--- src/rtl/lfsr_feeder_pkg.sv ---
// Shared definitions for the LFSR feeder: FSM states and default widths.
package lfsr_feeder_pkg;

    localparam int unsigned STATE_W_DEF = 347;
    localparam int unsigned STEP_W_DEF  = 11;

    // The gearbox holds one full step plus up to seven leftover bits of a byte.
    function automatic int unsigned buf_width(input int unsigned step_w);
        return step_w + 7;
    endfunction

    localparam int unsigned BUF_W_DEF = STEP_W_DEF + 7;

    typedef enum logic [1:0] {
        ST_IDLE,
        ST_RUN,
        ST_FLUSH,
        ST_DONE
    } fsm_e;

endpackage

--- src/rtl/lfsr_feeder_gearbox.sv ---
// 8-to-STEP_W bit gearbox: appends accepted bytes, emits STEP_W-bit chunks,
// and zero-pads the final partial chunk while flushing.
module lfsr_feeder_gearbox
    import lfsr_feeder_pkg::*;
#(
    parameter int unsigned STEP_W = STEP_W_DEF
) (
    input  logic              clk,
    input  logic              rst,
    input  logic              clear_i,
    input  logic              run_i,
    input  logic              flush_i,
    input  logic              accept_i,
    input  logic [7:0]        data_i,
    output logic [STEP_W-1:0] bits_o,
    output logic              step_o,
    output logic              empty_o
);

    localparam int unsigned BUF_W = buf_width(STEP_W);
    localparam int unsigned CW    = $clog2(BUF_W + 1);

    logic [BUF_W-1:0] bits_q, bits_d, shifted;
    logic [CW-1:0]    cnt_q, cnt_d, cnt_sh;
    logic             full_step, pad_step;

    // Bits at and above cnt_q are always zero, so a pad step needs no masking.
    always_comb begin
        full_step = run_i && (cnt_q >= CW'(STEP_W));
        pad_step  = flush_i && (cnt_q != '0) && (cnt_q < CW'(STEP_W));
        shifted   = bits_q;
        cnt_sh    = cnt_q;
        if (full_step) begin
            shifted = bits_q >> STEP_W;
            cnt_sh  = cnt_q - CW'(STEP_W);
        end else if (pad_step) begin
            shifted = '0;
            cnt_sh  = '0;
        end
        bits_d = shifted;
        cnt_d  = cnt_sh;
        if (accept_i) begin
            bits_d = shifted | (BUF_W'(data_i) << cnt_sh);
            cnt_d  = cnt_sh + CW'(8);
        end
        if (clear_i) begin
            bits_d = '0;
            cnt_d  = '0;
        end
    end

    always_ff @(posedge clk or posedge rst) begin
        if (rst) begin
            bits_q <= '0;
            cnt_q  <= '0;
        end else begin
            bits_q <= bits_d;
            cnt_q  <= cnt_d;
        end
    end

    assign bits_o  = bits_q[STEP_W-1:0];
    assign step_o  = full_step || pad_step;
    assign empty_o = (cnt_q == '0);

endmodule

--- src/rtl/lfsr_feeder.sv ---
// Feeds a byte stream into an external STEP_W-bit scrambler step stage and
// reports the final scrambler state as a signature per message.
module lfsr_feeder
    import lfsr_feeder_pkg::*;
#(
    parameter int unsigned STATE_W = STATE_W_DEF,
    parameter int unsigned STEP_W  = STEP_W_DEF,
    parameter int unsigned CNT_W   = 16
) (
    input  logic               clk,
    input  logic               rst,
    input  logic [STATE_W-1:0] seed,
    input  logic               seed_load,
    input  logic [7:0]         in_data,
    input  logic               in_valid,
    input  logic               in_last,
    output logic               in_ready,
    output logic [STATE_W-1:0] lfsr_state,
    output logic [STEP_W-1:0]  lfsr_bits,
    input  logic [STATE_W-1:0] lfsr_next,
    output logic               sig_valid,
    output logic [STATE_W-1:0] sig,
    output logic [CNT_W-1:0]   step_cnt
);

    fsm_e               state_q, state_d;
    logic [STATE_W-1:0] lfsr_q, lfsr_d;
    logic [CNT_W-1:0]   steps_q, steps_d;
    logic               start, accept, step, empty;

    lfsr_feeder_gearbox #(
        .STEP_W(STEP_W)
    ) u_gearbox (
        .clk     (clk),
        .rst     (rst),
        .clear_i (start),
        .run_i   ((state_q == ST_RUN) || (state_q == ST_FLUSH)),
        .flush_i (state_q == ST_FLUSH),
        .accept_i(accept),
        .data_i  (in_data),
        .bits_o  (lfsr_bits),
        .step_o  (step),
        .empty_o (empty)
    );

    always_comb begin
        state_d = state_q;
        start   = (state_q == ST_IDLE) && seed_load;
        accept  = (state_q == ST_RUN) && in_valid;
        case (state_q)
            ST_IDLE:  if (seed_load) state_d = ST_RUN;
            ST_RUN:   if (accept && in_last) state_d = ST_FLUSH;
            ST_FLUSH: if (empty) state_d = ST_DONE;
            ST_DONE:  state_d = ST_IDLE;
            default:  state_d = ST_IDLE;
        endcase
        lfsr_d  = lfsr_q;
        steps_d = steps_q;
        if (start) begin
            lfsr_d  = seed;
            steps_d = '0;
        end else if (step) begin
            lfsr_d  = lfsr_next;
            steps_d = steps_q + CNT_W'(1);
        end
    end

    always_ff @(posedge clk or posedge rst) begin
        if (rst) begin
            state_q <= ST_IDLE;
            lfsr_q  <= '0;
            steps_q <= '0;
        end else begin
            state_q <= state_d;
            lfsr_q  <= lfsr_d;
            steps_q <= steps_d;
        end
    end

    assign in_ready   = (state_q == ST_RUN);
    assign sig_valid  = (state_q == ST_DONE);
    assign sig        = sig_valid ? lfsr_q : '0;
    assign lfsr_state = lfsr_q;
    assign step_cnt   = steps_q;

endmodule
--- config.mk ---
export PLATFORM = asap7
export DESIGN_NAME = lfsr_feeder
export DESIGN_NICKNAME = d
export VERILOG_FILES = /design/src/rtl/lfsr_feeder_pkg.sv /design/src/rtl/lfsr_feeder_gearbox.sv /design/src/rtl/lfsr_feeder.sv
export SDC_FILE = /design/constraint.sdc
export NUM_CORES = 1
export LEC_CHECK = 0
export ABC_AREA = 0
export BUFFER_PORTS_ARGS = -buffer_cell BUFx2_ASAP7_75t_R
export CORE_AREA = 1 1 47.8 48
export CORNER = BC
export CTS_CLUSTER_DIAMETER = 10
export DETAILED_ROUTE_END_ITERATION = 8
export DIE_AREA = 0 0 48.8 49
export SLEW_MARGIN = 20
export SYNTH_ARGS = -nofsm -noshare
export SYNTH_HDL_FRONTEND = slang
export SYNTH_HIERARCHICAL = 1
export SYNTH_MINIMUM_KEEP_SIZE = 0
export SYNTH_SLANG_ARGS = --single-unit
--- constraint.sdc ---
# times in ps, capacitances in fF
create_clock -name clk -period 970 [get_ports clk]
set_clock_uncertainty 5 [all_clocks]
set_input_delay 145.5 -clock clk [delete_from_list [all_inputs] [get_ports clk]]
set_output_delay 145.5 -clock clk [all_outputs]
set_load 2 [all_outputs]
--- asap7_excerpts/config.mk ---
# Excerpt of asap7/config.mk
# A value set with ?= is a default, which the design's own settings replace.
export DONT_USE_CELLS          = *x1p*_ASAP7* *xp*_ASAP7*
export DONT_USE_CELLS          += SDF* ICG*
export PLACE_DENSITY ?= 0.60
export MIN_ROUTING_LAYER       ?= M2
export MIN_CLK_ROUTING_LAYER   ?= M4
export MAX_ROUTING_LAYER       ?= M7
--- asap7_excerpts/tech.lef ---
# Excerpt of asap7/lef/asap7_tech_1x_201209.lef
LAYER M2
  TYPE ROUTING ;
  DIRECTION HORIZONTAL ;
  WIDTH 0.018 ;
  PITCH 0.045 0.036 ;
END M2
LAYER M3
  TYPE ROUTING ;
  DIRECTION VERTICAL ;
  PITCH 0.036 ;
  WIDTH 0.018 ;
END M3
LAYER M4
  TYPE ROUTING ;
  DIRECTION HORIZONTAL ;
  PITCH 0.048 ;
  WIDTH 0.024 ;
END M4
LAYER M5
  TYPE ROUTING ;
  DIRECTION VERTICAL ;
  PITCH 0.048 ;
  WIDTH 0.024 ;
END M5
LAYER M6
  TYPE ROUTING ;
  DIRECTION HORIZONTAL ;
  PITCH 0.064 ;
  WIDTH 0.032 ;
END M6
LAYER M7
  TYPE ROUTING ;
  DIRECTION VERTICAL ;
  PITCH 0.064 ;
  WIDTH 0.032 ;
  TYPE ROUTING ;
  DIRECTION VERTICAL ;
END M7
# Excerpt of asap7/lef/asap7sc7p5t_28_R_1x_220121a.lef
SITE asap7sc7p5t
  CLASS CORE ;
  SIZE 0.054 BY 0.270 ;
END asap7sc7p5t
--- asap7_excerpts/setRC.tcl ---
# Excerpt of asap7/setRC.tcl
# kohm/um and fF/um, for estimates until the routed wires are extracted.
set_layer_rc -layer M2 -resistance 4.62311E-02 -capacitance 1.84542E-01
set_layer_rc -layer M3 -resistance 3.63251E-02 -capacitance 1.53955E-01
set_layer_rc -layer M4 -resistance 2.03083E-02 -capacitance 1.89434E-01
set_layer_rc -layer M5 -resistance 1.93005E-02 -capacitance 1.71593E-01
set_layer_rc -layer M6 -resistance 1.18619E-02 -capacitance 1.76146E-01
set_layer_rc -layer M7 -resistance 1.25311E-02 -capacitance 1.47030E-01
set_wire_rc -signal -resistance 3.23151E-02 -capacitance 1.73323E-01
set_wire_rc -clock -resistance 5.13971E-02 -capacitance 1.44549E-01
--- asap7_excerpts/cells.lib ---
/* Excerpt of the cell library that the flow read, with its values unchanged. It holds, for a
   selection of cell families, the type with the most instances after synthesis. Some cells of the
   worst setup path after synthesis are included. Some of that path's arcs have their delay table,
   in full. The other tables are samples, cut to their first index points. Units and nominal
   conditions, the same in each file, are given once. Other cells, attributes and tables are
   omitted. */
/* asap7/lib/NLDM/asap7sc7p5t_INVBUF_RVT_FF_nldm_220122.lib.gz */
library (asap7sc7p5t_INVBUF_RVT_FF_nldm_211120) {
  delay_model : table_lookup;
  capacitive_load_unit (1,ff);
  leakage_power_unit : "1pW";
  time_unit : "1ps";
  voltage_unit : "1V";
  nom_temperature : 0;
  nom_voltage : 0.77;
  operating_conditions (PVT_0P77V_0C) {
    process : 1;
    temperature : 0;
    voltage : 0.77;
  }
  lu_table_template (delay_template_7x7_x1) {
    variable_1 : input_net_transition;
    variable_2 : total_output_net_capacitance;
  }
  cell (BUFx2_ASAP7_75t_R) {
    area : 0.0729;
    pin (Y) {
      direction : output;
      function : "A";
      max_capacitance : 92.16;
      timing () {
        related_pin : "A";
        timing_sense : positive_unate;
        timing_type : combinational;
        cell_fall (delay_template_7x7_x1) {
          index_1 ("5, 10, 20, 40, 80, 160, 320");
          index_2 ("1.44, 2.88, 5.76, 11.52, 23.04, 46.08, 92.16");
          values ( \
            "13.3951, 15.6055, 19.421, 26.363, 39.8217, 66.6058, 120.096", \
            "15.033, 17.2451, 21.0313, 27.9712, 41.4448, 68.2199, 121.71", \
            "18.1586, 20.3794, 24.1683, 31.066, 44.5322, 71.325, 124.821", \
            "22.9131, 25.2633, 29.1814, 36.1697, 49.6531, 76.4239, 129.922", \
            "29.5341, 32.0679, 36.0939, 43.2757, 56.7233, 83.4518, 136.725", \
            "38.7051, 41.5085, 45.8997, 53.2235, 66.7106, 93.3994, 146.873", \
            "51.8613, 55.0698, 59.9474, 67.7138, 81.4166, 108.192, 161.789" \
          );
        }
      }
    }
    pin (A) {
      direction : input;
      capacitance : 0.577042;
      rise_capacitance : 0.577042;
      fall_capacitance : 0.576706;
    }
  }
  cell (INVx1_ASAP7_75t_R) {
    area : 0.04374;
    leakage_power () {
      value : 32.6162;
    }
    pin (Y) {
      direction : output;
      function : "!A";
      max_capacitance : 46.08;
      timing () {
        related_pin : "A";
        timing_sense : negative_unate;
        timing_type : combinational;
        cell_rise (delay_template_7x7_x1) {
          index_1 ("5, 10, 20, 40, 80, 160, 320");
          index_2 ("0.72, 1.44, 2.88, 5.76, 11.52, 23.04, 46.08");
          values ( \
            "5.14806, 7.10554, 10.9386, 18.4988, 33.611, 63.8098, 124.057", \
            "6.61307, 8.77241, 12.5882, 20.1878, 35.2695, 65.3812, 125.717", \
            "8.68634, 11.5546, 16.0743, 23.6779, 38.7117, 68.7532, 129.057", \
            "11.5826, 15.3862, 21.4407, 30.6086, 45.8807, 76.0423, 136.01", \
            "15.5679, 20.7902, 28.861, 41.2033, 59.6935, 89.9615, 149.886", \
            "21.3729, 28.3053, 39.0587, 55.8996, 80.5968, 117.616, 178.899", \
            "30.1036, 39.2435, 53.6985, 75.924, 109.691, 159.007, 233.942" \
          );
        }
      }
    }
    pin (A) {
      direction : input;
      capacitance : 0.683716;
      rise_capacitance : 0.683678;
      fall_capacitance : 0.683716;
    }
  }
}
/* asap7/lib/NLDM/asap7sc7p5t_OA_RVT_FF_nldm_211120.lib.gz */
library (asap7sc7p5t_OA_RVT_FF_nldm_211120) {
  cell (OA21x2_ASAP7_75t_R) {
    area : 0.10206;
    leakage_power () {
      value : 118.393;
    }
    pin (Y) {
      direction : output;
      function : "(A1 * B) + (A2 * B)";
      max_capacitance : 92.16;
    }
    pin (A1) {
      direction : input;
      capacitance : 0.618357;
      rise_capacitance : 0.61012;
      fall_capacitance : 0.618357;
    }
    pin (A2) {
      direction : input;
      capacitance : 0.64849;
      rise_capacitance : 0.64849;
      fall_capacitance : 0.648421;
    }
    pin (B) {
      direction : input;
      capacitance : 0.636321;
      rise_capacitance : 0.636321;
      fall_capacitance : 0.629252;
    }
  }
}
/* asap7/lib/NLDM/asap7sc7p5t_SIMPLE_RVT_FF_nldm_211120.lib.gz */
library (asap7sc7p5t_SIMPLE_RVT_FF_nldm_250407) {
  lu_table_template (delay_template_7x7) {
    variable_1 : input_net_transition;
    variable_2 : total_output_net_capacitance;
  }
  cell (AND2x2_ASAP7_75t_R) {
    area : 0.08748;
    cell_leakage_power : 91.3895;
    leakage_power () {
      value : 91.3895;
    }
    pin (Y) {
      direction : output;
      function : "(A * B)";
      max_capacitance : 92.16;
    }
    pin (A) {
      direction : input;
      capacitance : 0.565527;
      rise_capacitance : 0.565527;
      fall_capacitance : 0.554236;
    }
    pin (B) {
      direction : input;
      capacitance : 0.577011;
      rise_capacitance : 0.576139;
      fall_capacitance : 0.577011;
    }
  }
  cell (NAND2x1_ASAP7_75t_R) {
    area : 0.08748;
    cell_leakage_power : 73.0228;
    leakage_power () {
      value : 73.0228;
    }
    pin (Y) {
      direction : output;
      function : "(!A) + (!B)";
      max_capacitance : 46.08;
    }
    pin (A) {
      direction : input;
      capacitance : 1.07898;
      rise_capacitance : 1.07898;
      fall_capacitance : 1.04531;
    }
    pin (B) {
      direction : input;
      capacitance : 1.08055;
      rise_capacitance : 1.07894;
      fall_capacitance : 1.08055;
    }
  }
  cell (NAND3x1_ASAP7_75t_R) {
    area : 0.16038;
    pin (Y) {
      direction : output;
      function : "(!A) + (!B) + (!C)";
      max_capacitance : 46.08;
      timing () {
        related_pin : "C";
        timing_sense : negative_unate;
        timing_type : combinational;
        cell_rise (delay_template_7x7) {
          index_1 ("5, 10, 20, 40, 80, 160, 320");
          index_2 ("0.72, 1.44, 2.88, 5.76, 11.52, 23.04, 46.08");
          values ( \
            "10.8829, 12.9302, 16.903, 24.6576, 39.9629, 70.4308, 131.238", \
            "12.5021, 14.5585, 18.5541, 26.3416, 41.675, 72.1383, 132.94", \
            "15.8824, 17.9823, 21.9882, 29.7872, 45.1398, 75.6338, 136.461", \
            "21.3146, 23.981, 28.7165, 36.8085, 52.1741, 82.6925, 143.536", \
            "29.3303, 32.8168, 38.9206, 49.321, 66.3438, 96.8911, 157.764", \
            "41.6878, 46.1812, 53.8823, 67.5979, 89.7058, 125.17, 186.273", \
            "61.5529, 67.1252, 77.2317, 94.8229, 123.673, 170.141, 242.451" \
          );
        }
      }
    }
    pin (A) {
      direction : input;
      capacitance : 1.42068;
      rise_capacitance : 1.41627;
      fall_capacitance : 1.42068;
    }
    pin (B) {
      direction : input;
      capacitance : 1.38196;
      rise_capacitance : 1.38196;
      fall_capacitance : 1.33708;
    }
    pin (C) {
      direction : input;
      capacitance : 1.33341;
      rise_capacitance : 1.33341;
      fall_capacitance : 1.28371;
    }
  }
}
/* asap7/lib/NLDM/asap7sc7p5t_SEQ_RVT_FF_nldm_220123.lib */
library (asap7sc7p5t_SEQ_RVT_FF_nldm_220123) {
  power_lut_template (passive_power_template_7x1) {
    variable_1 : input_transition_time;
  }
  cell (DFFASRHQNx1_ASAP7_75t_R) {
    area : 0.37908;
    leakage_power () {
      value : 190.671;
    }
    pin (QN) {
      direction : output;
      function : "IQN";
      max_capacitance : 46.08;
    }
    pin (CLK) {
      direction : input;
      capacitance : 0.503152;
      rise_capacitance : 0.503152;
      fall_capacitance : 0.502958;
      internal_power () {
        when : "(!D * !RESETN * !SETN * !QN)";
        rise_power (passive_power_template_7x1) {
          index_1 ("5, 10, 20");
          values ( \
            "0.3345, 0.32966, 0.324972" \
          );
        }
      }
    }
    pin (D) {
      direction : input;
      capacitance : 0.623429;
      rise_capacitance : 0.623429;
      fall_capacitance : 0.620511;
    }
    pin (RESETN) {
      direction : input;
      capacitance : 0.802909;
      rise_capacitance : 0.802909;
      fall_capacitance : 0.800303;
    }
    pin (SETN) {
      direction : input;
      capacitance : 1.16446;
      rise_capacitance : 1.16211;
      fall_capacitance : 1.16446;
    }
    ff (IQN,IQNN) {
      clear : "!SETN";
      clocked_on : "CLK";
      next_state : "!D";
      preset : "!RESETN";
    }
  }
}
==> Cells and area after synthesis, for the excerpt's cell types <==
{ "synth_cell_usage": {"columns": ["cell", "count", "total_area_um2"], "rows": [
  ["INVx1", 738, 32.280],
  ["DFFASRHQNx1", 388, 147.083],
  ["AND2x2", 377, 32.980],
  ["OA21x2", 367, 37.456],
  ["NAND2x1", 359, 31.405],
  ["BUFx2", 186, 13.559],
  ["NAND3x1", 1, 0.160],
  ["other types (31)", 550, 64.910],
  ["total", 2966, 359.834]
]} }

==> Slew, load and delay along the worst setup path after synthesis <==
OpenSTA, ideal clock, no wires.
{ "synth_path_start": {"path_type": "input to register", "input_arrival_ps": 145.5} }
{ "synth_path_arcs": {"columns": ["cell", "arc", "edges", "in_slew_ps", "output_load_fF", "cell_delay_ps"], "rows": [
  ["NAND3x1", "C -> Y", "fall -> rise", 0.0, 3.93, 18.1],
  ["BUFx3", "A -> Y", "rise -> rise", 33.3, 5.33, 22.4],
  ["BUFx3", "A -> Y", "rise -> rise", 14.4, 6.51, 19.6],
  ["INVx2", "A -> Y", "rise -> fall", 16.2, 3.54, 9.9],
  ["BUFx2", "A -> Y", "fall -> fall", 12.3, 5.41, 21.3],
  ["INVx1", "A -> Y", "fall -> rise", 16.5, 3.40, 16.2],
  ["BUFx2", "A -> Y", "rise -> rise", 23.5, 4.88, 22.9],
  ["BUFx2", "A -> Y", "rise -> rise", 17.8, 6.01, 23.2],
  ["OA21x2", "B -> Y", "rise -> rise", 20.8, 0.62, 17.6]
]} }
{ "synth_path_end": {"arrival_time_ps": 316.7, "required_time_ps": 950.3, "slack_ps": 633.6} }

==> flow_summary_export.csv <==
group,metric,value,unit
routing,wl,22410,um
timing,setup_ws,415.1,ps
logic_synthesis,ys.flop_type,"DFFASRHQNx1",
finish,nets,5338,
setup_path,reg2regPathDepth,12,
finish,final_cells,5094,
logic_synthesis,synth_cell_types,38,
floorplanning,initial_core_util,0.1647,
logic_synthesis,avgSynthCellArea,0.1213,um^2
hold_path,hold_start,"step_cnt[14]",
routing,wl_m2,7172,um
timing,tightestPinTransition,256.5,ps
setup_path,r2r_setup_slack,415,ps
routing,viasPerCell,7.122,
setup_path,crit_end,"lfsr_state[274]",
routing,wl_m3,8142,um
clocking,clock_latency,71,ps
placement,dp_hpwl,19230,um
clocking,cts-htree-levels,2,
global_route,grtUsageTotal,0.1068,
clocking,clock-sinks,388,
setup_path,crit_type,"flip-flop to flip-flop",
floorplanning,ioPinCount,1430,
clocking,cts_tree,"built",
clocking,cts_inserted_buffers,40,
global_route,grt_pass1_wl,28230,um
global_route,grt_pass1_vias,31370,
logic_synthesis,yosysSeqAreaShare,0.4088,
setup_path,regToRegEndpoint,"lfsr_state[274]",
setup_path,worst_setup_path_start_kind,"flip-flop",
floorplanning,core,0.002184,mm^2
setup_path,worstSetupEndpointType,"flip-flop",
global_route,grt_max_degree,125,
logic_synthesis,async_flop_share,1.000,
power,leakagePower,275.3,nW
logic_synthesis,synthCells,2966,
timing,max_freq,1802,MHz
clocking,cts_resized,0,
finish,stdcell_area,504.1,um^2
setup_path,critPathLaunch,"state_q[0]",
finish,seqCellArea,147.1,um^2
routing,post-route-drc-count,0,
routing,first_pass_iters,5,
flow_run,drv_cap,0,
placement,placed_area,477.9,um^2
floorplanning,dieArea,0.002391,mm^2
timing,holdWs,37.88,ps
routing,ant_nets,0,
logic_synthesis,yosys_warnings,33,
timing,setup_viol,0,
clocking,clockBufferDepth,3,
timing,timing.slew.headroom,0.1985,
clocking,post-cts-setup-buffer-count,0,
power,powerDensity,11290,mW/mm^2
setup_path,crit_path_max_fanout,84,
setup_path,worst_ep_arrival_time,604,ps
routing,drtIter0Drc,945,
status,status,"complete, no violations",
timing,tns,0,ps
routing,wire_per_inst,4.399,um
placement,numPortBuffers,1429,
power,ir_drop,0.002538,V
finish,multiInputGateArea,161.2,um^2
floorplanning,fp.dieH,49,um
routing,route.vias.total,36280,
timing,fin_crit,554.9,ps
logic_synthesis,yosys.area.top_type_share,0.4088,
logic_synthesis,yosysMostFrequentCell,"INVx1",
finish,drive_gt1_frac,0.5718,
logic_synthesis,synth_top_cells_by_area,"DFFASRHQNx1 41%, OA211x2 12%, OA21x2 10%",
timing,fin_crit_sh,0.5721,
clocking,root_buffer,"BUFx16f",
floorplanning,die_w,48.80,um
placement,dp_slack,462.5,ps
clocking,clkTransAtPathRegs,12,ps
finish,fill_cells,9834,
global_route,grt-ovfl-total,0,
logic_synthesis,synth_top_area_cell,"DFFASRHQNx1",
hold_path,hold_path.class,"flip-flop to flip-flop",
finish,finalCoreUtilization,0.2308,
finish,area_growth_syn_to_layout,40.10,%
logic_synthesis,synth_top_cells_by_count,"738 x INVx1, 388 x DFFASRHQNx1, 377 x AND2x2, 367 x OA21x2",
finish,num_antenna_cells,0,
timing,hold_violations,0,
logic_synthesis,syn_area,359.8,um^2
floorplanning,num_rows,173,
placement,gp_congestion,0.6913,
routing,dr_wl_m4,4917,um
setup_path,cp.required,1019,ps
setup_path,worstReg2RegStart,"state_q[0]",
timing,report.final.slew_viol_count,0,
timing,rsz0062_at_grt,"false",
clocking,ctsHoldBuffers,0,
placement,dpl.cell_count,5020,
logic_synthesis,ys_ff_latch,388,
power,power.total,5.689,mW
==> flip-flops by register name, indices dropped and copies added (netlist names) <==
register,cells
u_gearbox/bits_q,18
step_cnt,16
u_gearbox/cnt_q,5
lfsr_state,347
state_q,2
==> how the worst min path moves through the flow <==
stage | end | slack (ps) | depth (start not counted)
6_report | step_cnt[14] | 38 | 1
5_1_grt | step_cnt[14] | 40 | 1
4_1_cts | step_cnt[14] | 37 | 1
3_5_place_dp | step_cnt[14] | 37 | 1
3_3_place_gp | step_cnt[14] | 37 | 1
2_1_floorplan | step_cnt[14] | 35 | 1
==> area by class of cell <==
cell class                 instances  area share
clock buffer                      44     0.03569
clock inverter                    28     0.01507
inverter                         740     0.06444
multi-input combinational       1610      0.3198
sequential                       388      0.2918
tap                              433     0.02505
tie                              388     0.03366
timing repair buffer            1463      0.2145
==> critical path, stage by stage, from the launching register on <==
cell and delay, ps:
DFFASRHQNx1 58, INVx1 24, NOR2x1 21, OR2x2 32, INVx1 29, OR3x1 59, AND2x2 46, INVx6 35
BUFx6f 38, NAND2x1 26, OA211x2 41, INVx1 8, OA21x2 16
==> routing by layer <==
| metal | part of all wire | GRT usage |
|---|---|---|
| M2 | 0.32 | 0.2090 |
| M3 | 0.36 | 0.1655 |
| M4 | 0.22 | 0.1084 |
| M5 | 0.094 | 0.05522 |
| M6 | 0.0029 | 0.001897 |
| M7 | 0 | 0 |
==> power breakdown <==
| part | internal (mW) | leakage [nW] | total (mW) | switching [mW] |
|---|---|---|---|---|
| clock | 0.595 | 22.3 | 0.948 | 0.353 |
| combinational | 1.73 | 207 | 3.47 | 1.74 |
| sequential | 1.09 | 46.3 | 1.27 | 0.180 |
==> cells by family after synthesis <==
kind of cell | share of synthesized area
xor gates and xnor gates | 0.003160
AOI/OAI and AO/OA | 0.2508
and+or+nand+nor | 0.1936
other | 0.0002431
DFF | 0.4088
buffers and inverters | 0.1434
==> cells in the final DEF, fill, tap and decap left out, drive strengths merged, types with 18 or more instances in the layout <==
cell type	n
AND2	377
AND3	18
AO32	19
BUF	1507
CKINVDC	19
DFFASRHQN	388
INV	749
NAND2	359
OA21	367
OA211	359
TIEHI	388
(Power assumes the default switching activity.)
